## config.mk

```make
export PLATFORM = asap7
export DESIGN_NAME = uno_horner
export DESIGN_NICKNAME = d
export VERILOG_FILES = /design/src/rtl/uno_pkg.sv /design/src/rtl/uno_mac_sat.sv /design/src/rtl/uno_horner.sv
export SDC_FILE = /design/constraint.sdc
export NUM_CORES = 1
export LEC_CHECK = 0
export ABC_AREA = 0
export BUFFER_PORTS_ARGS = -buffer_cell BUFx4_ASAP7_75t_R
export CAP_MARGIN = 40
export CELL_PAD_IN_SITES_DETAIL_PLACEMENT = 0
export CELL_PAD_IN_SITES_GLOBAL_PLACEMENT = 1
export CORE_MARGIN = 2
export CORE_UTILIZATION = 46
export CORNER = TC
export CTS_CLUSTER_DIAMETER = 15
export DETAILED_ROUTE_END_ITERATION = 12
export GPL_ROUTABILITY_DRIVEN = 1
export PLACE_DENSITY = 0.82
export SYNTH_ARGS = -nofsm -noshare
export SYNTH_HDL_FRONTEND = slang
export SYNTH_SLANG_ARGS = --single-unit
```

## constraint.sdc

```tcl
# times in ps, capacitances in fF
create_clock -name clk -period 1076 [get_ports clk]
set_input_delay 0 -clock clk [delete_from_list [all_inputs] [get_ports clk]]
set_output_delay 0 -clock clk [all_outputs]
set_load 2 [all_outputs]
```

## src/rtl/uno_pkg.sv

```systemverilog
// Shared types and Q5.10 coefficient tables for the uno_horner polynomial evaluator.
// Coefficients are stored lowest order first: index k holds c_k.
package uno_pkg;

  localparam int UNO_INT_BW = 5;
  localparam int UNO_FRA_BW = 10;
  localparam int UNO_MUL_BW = 1 + UNO_INT_BW + UNO_FRA_BW;
  localparam int UNO_TERMS  = 4;
  localparam int UNO_IDX_BW = 2;

  typedef enum logic [1:0] {
    UNO_GEMM = 2'b00,
    UNO_DIV  = 2'b01,
    UNO_EXP  = 2'b10,
    UNO_LOG  = 2'b11
  } uno_mode_e;

  typedef enum logic [1:0] {
    ST_IDLE = 2'b00,
    ST_ITER = 2'b01,
    ST_DONE = 2'b10
  } uno_state_e;

  typedef logic signed [UNO_MUL_BW-1:0] uno_word_t;

  // div: 4/3 * sum (4v/3)^k around x = 0.75
  localparam uno_word_t DIV_COEF [UNO_TERMS] = '{16'sd1365, 16'sd1820, 16'sd2427, 16'sd3236};
  localparam uno_word_t EXP_COEF [UNO_TERMS] = '{16'sd1024, 16'sd1024, 16'sd512, 16'sd171};
  // log: ln(0.75) + ln(1 - 4v/3)
  localparam uno_word_t LOG_COEF [UNO_TERMS] = '{-16'sd295, -16'sd1365, -16'sd910, -16'sd809};

  function automatic uno_word_t uno_coef(input uno_mode_e mode,
                                         input logic [UNO_IDX_BW-1:0] idx);
    uno_word_t c;
    c = '0;
    case (mode)
      UNO_DIV: c = DIV_COEF[idx];
      UNO_EXP: c = EXP_COEF[idx];
      UNO_LOG: c = LOG_COEF[idx];
      default: c = '0;
    endcase
    return c;
  endfunction

endpackage

```

## src/rtl/uno_mac_sat.sv

```systemverilog
// Combinational Horner step: sat16(round(acc * v) + coef), all signed fixed point.
// Saturation is applied only to the final sum; the rounded product is kept wide.
module uno_mac_sat
  import uno_pkg::*;
#(
  parameter int MUL_BW = UNO_MUL_BW,
  parameter int FRA_BW = UNO_FRA_BW
) (
  input  logic signed [MUL_BW-1:0] acc_i,
  input  logic signed [MUL_BW-1:0] var_i,
  input  logic signed [MUL_BW-1:0] coef_i,
  output logic signed [MUL_BW-1:0] sum_o
);

  localparam int PROD_BW = 2 * MUL_BW;
  localparam int RND_BW  = 2 * MUL_BW - FRA_BW + 1;
  localparam int SUM_BW  = RND_BW + 1;

  localparam logic signed [SUM_BW-1:0] SAT_MAX = SUM_BW'((2 ** (MUL_BW - 1)) - 1);
  localparam logic signed [SUM_BW-1:0] SAT_MIN = -SUM_BW'(2 ** (MUL_BW - 1));
  localparam logic signed [PROD_BW-1:0] RND_HALF = PROD_BW'(1) << (FRA_BW - 1);

  logic signed [PROD_BW-1:0] prod;
  logic signed [PROD_BW-1:0] prod_rnd;
  logic signed [RND_BW-1:0]  rnd;
  logic signed [SUM_BW-1:0]  sum;

  always_comb begin
    prod     = $signed({{MUL_BW{acc_i[MUL_BW-1]}}, acc_i})
             * $signed({{MUL_BW{var_i[MUL_BW-1]}}, var_i});
    prod_rnd = prod + RND_HALF;
    // Round half up: bias then arithmetic shift.
    rnd      = RND_BW'(prod_rnd >>> FRA_BW);
    sum      = $signed({rnd[RND_BW-1], rnd})
             + $signed({{(SUM_BW - MUL_BW){coef_i[MUL_BW-1]}}, coef_i});
    if (sum > SAT_MAX) begin
      sum_o = SAT_MAX[MUL_BW-1:0];
    end else if (sum < SAT_MIN) begin
      sum_o = SAT_MIN[MUL_BW-1:0];
    end else begin
      sum_o = sum[MUL_BW-1:0];
    end
  end

endmodule

```

## src/rtl/uno_horner.sv

```systemverilog
// Iterative Horner evaluator for the div/exp/log unary modes of the PE.
// One operand in flight: accept in IDLE, TERMS-1 steps in ITER, hold result in DONE.
module uno_horner
  import uno_pkg::*;
#(
  parameter int INT_BW = UNO_INT_BW,
  parameter int FRA_BW = UNO_FRA_BW,
  parameter int MUL_BW = 1 + INT_BW + FRA_BW,
  parameter int TERMS  = UNO_TERMS
) (
  input  logic              clk,
  input  logic              rst,
  input  logic              in_valid,
  output logic              in_ready,
  input  logic [1:0]        gemm_uno,
  input  logic [MUL_BW-1:0] var_i,
  output logic              out_valid,
  input  logic              out_ready,
  output logic [MUL_BW-1:0] res_o
);

  uno_state_e               state_q, state_d;
  uno_mode_e                mode_q, mode_d;
  logic [MUL_BW-1:0]        var_q, var_d;
  logic [MUL_BW-1:0]        acc_q, acc_d;
  logic [UNO_IDX_BW-1:0]    cnt_q, cnt_d;

  uno_mode_e                mode_in;
  logic signed [MUL_BW-1:0] coef;
  logic signed [MUL_BW-1:0] step_sum;

  assign mode_in = uno_mode_e'(gemm_uno);
  assign coef    = uno_coef(mode_q, cnt_q);

  uno_mac_sat #(
    .MUL_BW (MUL_BW),
    .FRA_BW (FRA_BW)
  ) u_mac (
    .acc_i  ($signed(acc_q)),
    .var_i  ($signed(var_q)),
    .coef_i (coef),
    .sum_o  (step_sum)
  );

  always_comb begin
    state_d   = state_q;
    mode_d    = mode_q;
    var_d     = var_q;
    acc_d     = acc_q;
    cnt_d     = cnt_q;
    in_ready  = 1'b0;
    out_valid = 1'b0;
    case (state_q)
      ST_IDLE: begin
        in_ready = 1'b1;
        if (in_valid) begin
          mode_d = mode_in;
          var_d  = var_i;
          if (mode_in == UNO_GEMM) begin
            acc_d   = '0;
            state_d = ST_DONE;
          end else begin
            acc_d   = uno_coef(mode_in, UNO_IDX_BW'(TERMS - 1));
            cnt_d   = UNO_IDX_BW'(TERMS - 2);
            state_d = ST_ITER;
          end
        end
      end
      ST_ITER: begin
        acc_d = step_sum;
        if (cnt_q == '0) begin
          state_d = ST_DONE;
        end else begin
          cnt_d = cnt_q - 1'b1;
        end
      end
      ST_DONE: begin
        out_valid = 1'b1;
        if (out_ready) begin
          state_d = ST_IDLE;
        end
      end
      default: state_d = ST_IDLE;
    endcase
  end

  always_ff @(posedge clk) begin
    if (rst) begin
      state_q <= ST_IDLE;
      mode_q  <= UNO_GEMM;
      var_q   <= '0;
      acc_q   <= '0;
      cnt_q   <= '0;
    end else begin
      state_q <= state_d;
      mode_q  <= mode_d;
      var_q   <= var_d;
      acc_q   <= acc_d;
      cnt_q   <= cnt_d;
    end
  end

  // The accumulator is visible in every state; out_valid qualifies it.
  assign res_o = acc_q;

endmodule
```

## asap7_excerpts/config.mk

```make
# Some lines of asap7/config.mk
# The design's config.mk overrides what is set with ?=.
export DONT_USE_CELLS          = *x1p*_ASAP7* *xp*_ASAP7*
export DONT_USE_CELLS          += SDF* ICG*
export MIN_ROUTING_LAYER       ?= M2
export MIN_CLK_ROUTING_LAYER   ?= M4
export MAX_ROUTING_LAYER       ?= M7
```

## asap7_excerpts/tech.lef

```lef
# Some lines of asap7/lef/asap7_tech_1x_201209.lef
LAYER M1
  TYPE ROUTING ;
  DIRECTION VERTICAL ;
  PITCH 0.036 ;
  WIDTH 0.018 ;
END M1
LAYER M2
  TYPE ROUTING ;
  DIRECTION HORIZONTAL ;
  WIDTH 0.018 ;
  PITCH 0.045 0.036 ;
END M2
LAYER M3
  TYPE ROUTING ;
  DIRECTION VERTICAL ;
  PITCH 0.036 ;
  WIDTH 0.018 ;
END M3
LAYER M4
  TYPE ROUTING ;
  DIRECTION HORIZONTAL ;
  PITCH 0.048 ;
  WIDTH 0.024 ;
END M4
LAYER M5
  TYPE ROUTING ;
  DIRECTION VERTICAL ;
  PITCH 0.048 ;
  WIDTH 0.024 ;
END M5
LAYER M6
  TYPE ROUTING ;
  DIRECTION HORIZONTAL ;
  PITCH 0.064 ;
  WIDTH 0.032 ;
END M6
LAYER M7
  TYPE ROUTING ;
  DIRECTION VERTICAL ;
  PITCH 0.064 ;
  WIDTH 0.032 ;
  TYPE ROUTING ;
  DIRECTION VERTICAL ;
END M7
# Some lines of asap7/lef/asap7sc7p5t_28_R_1x_220121a.lef
SITE asap7sc7p5t
  CLASS CORE ;
  SIZE 0.054 BY 0.270 ;
END asap7sc7p5t
```

## asap7_excerpts/setRC.tcl

```tcl
# Some lines of asap7/setRC.tcl
# Resistance in kohm and capacitance in fF, per um of wire. Final timing uses extracted values instead.
set_layer_rc -layer M2 -resistance 4.62311E-02 -capacitance 1.84542E-01
set_layer_rc -layer M3 -resistance 3.63251E-02 -capacitance 1.53955E-01
set_layer_rc -layer M4 -resistance 2.03083E-02 -capacitance 1.89434E-01
set_layer_rc -layer M5 -resistance 1.93005E-02 -capacitance 1.71593E-01
set_layer_rc -layer M6 -resistance 1.18619E-02 -capacitance 1.76146E-01
set_layer_rc -layer M7 -resistance 1.25311E-02 -capacitance 1.47030E-01
set_wire_rc -signal -resistance 3.23151E-02 -capacitance 1.73323E-01
set_wire_rc -clock -resistance 5.13971E-02 -capacitance 1.44549E-01
```

## asap7_excerpts/cells.lib

```liberty
/* Excerpt of the cell library that the flow read, with its values unchanged. It holds, for a
   selection of cell families, the type with the most total area after synthesis. It also covers
   part of the worst setup path after synthesis. Delay tables are given for some arcs of that path.
   Of an arc's conditions, only those that set its delay on the path are kept. The other tables are
   samples, cut to their first index points. All files have the units and conditions of the first.
   Other cells, attributes and tables are omitted. */
/* asap7/lib/NLDM/asap7sc7p5t_AO_RVT_TT_nldm_211120.lib.gz */
library (asap7sc7p5t_AO_RVT_TT_nldm_211120) {
  delay_model : table_lookup;
  capacitive_load_unit (1,ff);
  leakage_power_unit : "1pW";
  time_unit : "1ps";
  voltage_unit : "1V";
  nom_temperature : 25;
  nom_voltage : 0.7;
  operating_conditions (PVT_0P7V_25C) {
    process : 1;
    temperature : 25;
    voltage : 0.7;
  }
  lu_table_template (delay_template_7x7_x1) {
    variable_1 : input_net_transition;
    variable_2 : total_output_net_capacitance;
  }
  cell (AO32x1_ASAP7_75t_R) {
    area : 0.11664;
    pin (Y) {
      direction : output;
      function : "(A1 * A2 * A3) + (B1 * B2)";
      timing () {
        related_pin : "A1";
        timing_sense : positive_unate;
        timing_type : combinational;
        when : "(A2 * A3 * B1 * !B2)";
        cell_fall (delay_template_7x7_x1) {
          index_1 ("5, 10, 20, 40, 80, 160, 320");
          index_2 ("0.72, 1.44, 2.88, 5.76, 11.52, 23.04, 46.08");
          values ( \
            "26.703, 30.087, 35.7559, 45.7711, 64.7275, 102.154, 176.843", \
            "27.9323, 31.2992, 36.9718, 46.9975, 65.9508, 103.386, 178.066", \
            "30.3594, 33.7406, 39.4078, 49.4308, 68.4063, 105.84, 180.523", \
            "35.1016, 38.5225, 44.2085, 54.2992, 73.2537, 110.69, 185.373", \
            "42.2387, 45.8623, 51.795, 62.0807, 81.1767, 118.636, 193.293", \
            "52.9263, 56.8324, 63.0898, 73.6315, 92.8523, 130.64, 205.261", \
            "68.7386, 73.1123, 79.7995, 90.7806, 110.367, 147.998, 223.072" \
          );
        }
      }
    }
    pin (A1) {
      direction : input;
      capacitance : 0.502399;
      rise_capacitance : 0.498511;
      fall_capacitance : 0.502399;
    }
    pin (A2) {
      direction : input;
      capacitance : 0.416872;
      rise_capacitance : 0.416872;
      fall_capacitance : 0.413182;
    }
    pin (A3) {
      direction : input;
      capacitance : 0.465327;
      rise_capacitance : 0.465327;
      fall_capacitance : 0.461051;
    }
    pin (B1) {
      direction : input;
      capacitance : 0.443051;
      rise_capacitance : 0.443051;
      fall_capacitance : 0.443037;
    }
    pin (B2) {
      direction : input;
      capacitance : 0.401133;
      rise_capacitance : 0.401133;
      fall_capacitance : 0.395474;
    }
  }
}
/* asap7/lib/NLDM/asap7sc7p5t_INVBUF_RVT_TT_nldm_220122.lib.gz */
library (asap7sc7p5t_INVBUF_RVT_TT_nldm_211120) {
  cell (INVx1_ASAP7_75t_R) {
    area : 0.04374;
    leakage_power () {
      value : 51.1588;
    }
    pin (Y) {
      direction : output;
      function : "!A";
    }
    pin (A) {
      direction : input;
      capacitance : 0.619928;
      rise_capacitance : 0.619928;
      fall_capacitance : 0.619647;
    }
  }
}
/* asap7/lib/NLDM/asap7sc7p5t_SIMPLE_RVT_TT_nldm_211120.lib.gz */
library (asap7sc7p5t_SIMPLE_RVT_TT_nldm_211120) {
  lu_table_template (delay_template_7x7_x1) {
    variable_1 : input_net_transition;
    variable_2 : total_output_net_capacitance;
  }
  power_lut_template (power_template_7x7_x1) {
    variable_1 : input_transition_time;
    variable_2 : total_output_net_capacitance;
  }
  cell (FAx1_ASAP7_75t_R) {
    area : 0.20412;
    leakage_power () {
      value : 212.189;
    }
    pin (CON) {
      direction : output;
      function : "(!A * !B) + (!A * !CI) + (!B * !CI)";
      internal_power () {
        related_pin : "CI";
        when : "(!A * B)";
        rise_power (power_template_7x7_x1) {
          index_1 ("5, 10");
          index_2 ("0.72, 1.44, 2.88");
          values ( \
            "0.210659, 0.211477, 0.212252", \
            "0.209169, 0.209889, 0.210842" \
          );
        }
      }
    }
    pin (SN) {
      direction : output;
      function : "(A * B * !CI) + (A * !B * CI) + (!A * B * CI) + (!A * !B * !CI)";
    }
    pin (A) {
      direction : input;
      capacitance : 1.82696;
      rise_capacitance : 1.82329;
      fall_capacitance : 1.82696;
    }
    pin (B) {
      direction : input;
      capacitance : 1.99671;
      rise_capacitance : 1.99586;
      fall_capacitance : 1.99671;
    }
    pin (CI) {
      direction : input;
      capacitance : 1.49446;
      rise_capacitance : 1.4923;
      fall_capacitance : 1.49446;
    }
  }
  cell (NOR2x1_ASAP7_75t_R) {
    area : 0.08748;
    leakage_power () {
      value : 82.0628;
    }
    pin (Y) {
      direction : output;
      function : "(!A * !B)";
    }
    pin (A) {
      direction : input;
      capacitance : 1.00136;
      rise_capacitance : 0.963743;
      fall_capacitance : 1.00136;
    }
    pin (B) {
      direction : input;
      capacitance : 1.01718;
      rise_capacitance : 1.01718;
      fall_capacitance : 1.01471;
    }
  }
  cell (XOR2x2_ASAP7_75t_R) {
    area : 0.16038;
    pin (Y) {
      direction : output;
      function : "(A * !B) + (!A * B)";
      timing () {
        related_pin : "A";
        timing_sense : positive_unate;
        timing_type : combinational;
        when : "!B";
        cell_fall (delay_template_7x7_x1) {
          index_1 ("5, 10, 20, 40, 80, 160, 320");
          index_2 ("1.44, 2.88, 5.76, 11.52, 23.04, 46.08, 92.16");
          values ( \
            "26.1759, 29.8043, 35.7132, 45.9602, 65.1221, 102.716, 177.642", \
            "27.5639, 31.1877, 37.0978, 47.3571, 66.5034, 104.11, 179.029", \
            "30.7629, 34.3756, 40.287, 50.5458, 69.7226, 107.319, 182.252", \
            "37.2892, 40.904, 46.8308, 57.1119, 76.2887, 113.86, 188.787", \
            "47.2866, 51.0769, 57.1851, 67.6485, 86.8907, 124.51, 199.455", \
            "60.94, 65.0795, 71.4726, 82.0373, 101.366, 139.153, 214.097", \
            "79.6934, 84.3807, 91.3588, 102.344, 121.768, 159.486, 234.448" \
          );
        }
      }
    }
    pin (A) {
      direction : input;
      capacitance : 0.920837;
      rise_capacitance : 0.839147;
      fall_capacitance : 0.920837;
    }
    pin (B) {
      direction : input;
      capacitance : 0.972031;
      rise_capacitance : 0.972031;
      fall_capacitance : 0.964337;
    }
  }
}
```

== The excerpt's cells in the synthesized netlist ==
{| class="wikitable"
|+ Instances and area
! cell !! count !! area (um2)
|-
| FAx1 || 222 || 45.315
|-
| NOR2x1 || 272 || 23.795
|-
| INVx1 || 437 || 19.114
|-
| XOR2x2 || 60 || 9.623
|-
| AO32x1 || 3 || 0.350
|-
| other types (40) || 911 || 108.869
|-
| all cells || 1905 || 207.065
|}

== Worst setup path after synthesis, arc by arc ==
No wires, ideal clock.

* Kind: register to register
* Clock arrival at the launching flip-flop: 0.0 ps

{| class="wikitable"
|+ Arc by arc
! cell !! arc !! transitions !! input slew (ps) !! fanout !! load (fF) !! arc delay (ps)
|-
| DFFHQNx1 || CLK->QN || rise->fall || 0.0 || 3 || 2.60 || 55.6
|-
| BUFx4f || A->Y || fall->fall || 33.0 || 10 || 7.68 || 31.8
|-
| XNOR2x2 || A->Y || fall->rise || 18.0 || 2 || 1.96 || 33.5
|-
| XNOR2x2 || B->Y || rise->fall || 14.8 || 1 || 0.52 || 34.5
|-
| OR2x2 || B->Y || fall->fall || 9.0 || 1 || 0.53 || 21.7
|-
| BUFx2 || A->Y || fall->fall || 8.4 || 9 || 7.50 || 30.9
|-
| XOR2x2 || A->Y || fall->fall || 29.3 || 2 || 2.62 || 36.8
|-
| INVx1 || A->Y || fall->rise || 16.0 || 7 || 13.47 || 61.3
|-
| FAx1 || CI->CON || rise->fall || 119.4 || 2 || 1.92 || 49.0
|-
| FAx1 || CON->SN || fall->rise || 59.4 || 1 || 0.62 || 24.2
|-
| INVx1 || A->Y || rise->fall || 49.5 || 1 || 1.83 || 21.2
|-
| FAx1 || A->SN || fall->fall || 23.6 || 1 || 0.62 || 41.1
|-
| [10 not listed] || -- || -- || -- || -- || -- || --
|-
| OA211x2 || C->Y || fall->fall || 15.6 || 1 || 0.57 || 38.1
|-
| OR4x1 || D->Y || fall->fall || 12.6 || 1 || 0.62 || 37.6
|-
| INVx1 || A->Y || fall->rise || 13.3 || 2 || 1.76 || 14.1
|-
| AND3x1 || C->Y || rise->rise || 18.9 || 2 || 1.82 || 31.3
|-
| AOI211x1 || C->Y || rise->fall || 22.1 || 3 || 1.97 || 17.6
|-
| AO32x1 || A1->Y || fall->fall || 38.3 || 1 || 0.57 || 34.0
|-
| AO21x1 || B->Y || fall->fall || 11.1 || 3 || 2.08 || 27.7
|-
| XOR2x2 || A->Y || fall->rise || 18.6 || 2 || 1.03 || 35.5
|-
| AND5x1 || A->Y || rise->rise || 11.0 || 1 || 1.10 || 37.4
|-
| AOI21x1 || A1->Y || rise->fall || 19.9 || 10 || 6.80 || 30.3
|-
| OR3x1 || C->Y || fall->fall || 47.3 || 5 || 2.44 || 43.6
|-
| OA211x2 || A1->Y || fall->fall || 23.8 || 1 || 0.56 || 33.8
|}

* Arrival time: 1190.4 ps
* Required time: 1069.2 ps
* Slack: -121.1 ps

==> flow_summary.json <==
{
  "vias": 15980,
  "cp-end-kind": "register",
  "worst_slack_ps": -38.1,
  "violations": "setup timing",
  "postRouteAntennaNets": 0,
  "seq_power_share_pct": 2.9,
  "final-hold-violation-count": 0,
  "wl_per_cell_um": 1.93,
  "worstHoldStart": "gemm_uno[0]",
  "post-dp-hpwl_um": 4070,
  "critPathKind": "reg2reg",
  "crit_start": "res_o[9]",
  "p_leak_nw": 235,
  "gp_congestion": 0.599,
  "worstPathMaxFanout": 9,
  "start_util_pct": 47.2,
  "nets": 2466,
  "final_cell_mix": "INVx1 (434), BUFx3 (278), NOR2x1 (267)",
  "skew_ps": 4.46,
  "setup_tns_ps": -525,
  "drive_gt1_share_pct": 41.2,
  "syn-cell-area_um2": 207,
  "internal-power_mw": 1.11,
  "crit_arrival_ps": 1165,
  "clock_sinks": 38,
  "synth_warnings": 1,
  "final_common_cell": "INVx1",
  "drc": 0,
  "coreArea_um2": 439,
  "status": "finished, violations left",
  "grt_pass1_wl_um": 7550,
  "synthArstFlopShare_pct": 0,
  "grt_use_total_pct": 8.76,
  "setup_violations": 16,
  "clk_latency_ps": 60,
  "syn_inst": 1905,
  "crit_family": "compound AO/OA/AOI/OAI gates",
  "cts_buffers": 5,
  "row_count": 77,
  "cpPeakStageDelay_ps": 63,
  "htreeDepth": 2,
  "hold_ws_ps": 5.71,
  "drv_slew": 0,
  "clockBufferDepth": 2,
  "maxCapViolCount": 0,
  "grt_pass1_vias": 15483,
  "postSynthAreaPerCell_um2": 0.109,
  "ys_ff_latch": 38,
  "fp.dieH_um": 25.2,
  "clkSlewWorstSetupHoldPaths_ps": 26,
  "hold_class": "in2reg",
  "cts-root-buf": "BUFx4",
  "cts_tree": "done",
  "cpMostUsedCell": "FAx1",
  "yosysSeqAreaShare_pct": 5.35,
  "worst_slew_pin_slew_ps": 224,
  "switching_share_pct": 46.7,
  "relSlewSlack_pct": 30.0,
  "antennaDiodeCount": 0,
  "p_comb_share_pct": 95.8,
  "reg2reg_from": "res_o[9]",
  "path_buf_inv": 8,
  "die_w_um": 25.2,
  "yosysUniqueCellTypes": 45,
  "area_growth_pct": 17.8,
  "start_kind": "register",
  "dr.pass1.iters": 4,
  "fin_crit_ps": 1114,
  "required_ps": 1127,
  "p_clk_share_pct": 1.3,
  "vdd_drop_max_mv": 3.99,
  "fillers": 2331,
  "ys.flop_type": "DFFHQNx1",
  "total_power_mw": 2.09,
  "port_buffers": 39,
  "viasPerCell": 6.72,
  "synth.net_count": 2149,
  "ios": 40,
  "slowest_stage": "FAx1",
  "drtIter0Drc": 323,
  "wl_um": 4590,
  "rsz0062_at_grt": "true",
  "layout_worst_path_cycle_share_pct": 104,
  "power_density_nw_per_um2": 8550,
  "power_switching_mw": 0.975,
  "grt_max_degree": 27,
  "grt-ovfl-total": 0,
  "max_freq_mhz": 898,
  "dieArea_um2": 636
}
[through the flow]
stage | worst slack, ps | std cells | area [um2] | utilization [%]
detailed placement | -47.4 | 2291 | 237 | 53.9
global route | -70.9 | 2377 | 244 | 55.6
CTS | -29.3 | 2360 | 242 | 55.2
global placement | -35.2 | 2291 | 237 | 53.9
finish | -38.1 | 2377 | 244 | 55.6
floorplan | -51.8 | 1905 | 208 | -
[state kept, by name (all words and copies together), names as in the netlist]
signal,cells
mode_q,2
res_o,16
cnt_q,2
state_q,2
var_q,16
[cell usage after synthesis (21+ instances only)]
library cell / number / area share (%)
NAND2x1: 63 / 2.7
AOI21x1: 22 / 1.2
FAx1: 222 / 22
DFFHQNx1: 38 / 5.4
OR3x1: 37 / 1.6
XNOR2x2: 116 / 9.0
AO21x1: 65 / 2.7
NOR2x1: 272 / 11
AND2x2: 66 / 2.8
MAJx2: 54 / 3.4
OR2x2: 56 / 2.4
INVx1: 437 / 9.2
AND3x1: 38 / 1.6
AND4x1: 21 / 1.0
XOR2x2: 60 / 4.6
OA211x2: 54 / 3.0
BUFx2: 86 / 3.0
OA21x2: 52 / 2.6
[power by group through the flow]
stage	clock network, mW	registers (mW)	logic, mW
floorplan	0	0.0570	1.42
global placement	0	0.0634	1.91
detailed placement	0	0.0631	1.93
CTS	0.0266	0.0614	1.98
global route	0.0279	0.0616	2.08
finish	0.0265	0.0612	2.00
[kinds of logic after synthesis]
| family | synth area share, % |
|---|---|
| buf+inv | 12.8 |
| compound gates | 16.2 |
| xor+xnor | 14.1 |
| fa+ha+maj | 25.3 |
| simple gates | 26.2 |
| flops | 5.35 |
[worst paths after layout]
kind	cells past startpoint	end	slack [ps]
worst max-delay path	33	res_o[1]	-38
worst max register to register	33	res_o[1]	-38
worst min register to register	2	var_q[11]	87
worst min-delay path	4	res_o[2]	6
[repair_timing]
| item | in CTS | in global routing |
|---|---|---|
| cloned | 1 | 0 |
| pin swaps | 20 | 16 |
| setup buffers | 21 | 16 |
| hold buffers | 39 | 1 |
| endpoints found under the setup margin | 16 | 16 |
| endpoints found under the hold margin | 26 | 1 |
| resized for setup | 7 | 1 |
[layout make-up]
| class | instances | area (um2) | area share (%) |
|---|---|---|---|
| clock buffers | 5 | 0.510 | 0.209 |
| clock inverters | 3 | 0.248 | 0.102 |
| inverters | 438 | 19.3 | 7.91 |
| multi-input cells | 1334 | 170 | 69.7 |
| flip-flops and latches | 38 | 11.1 | 4.54 |
| well taps | 154 | 4.49 | 1.84 |
| repair buffers | 405 | 38.3 | 15.7 |
[per-layer routing]
layer	routed length (um)	GRT usage (%)
M2	1620	20.0
M3	2500	19.7
M4	423	1.39
M6	0	0
M5	42	0.791
M7	0	0
[worst reg2reg max path, delay by kind of cell, from the launching register on]
| family | cells | stage delay (ps) |
|---|---|---|
| simple gates | 5 | 157 |
| compound gates | 10 | 303 |
| flops | 1 | 63 |
| fa+ha+maj | 6 | 278 |
| xor+xnor | 4 | 134 |
| buf+inv | 8 | 171 |
No activity file was read; power rests on OpenSTA's default activity.
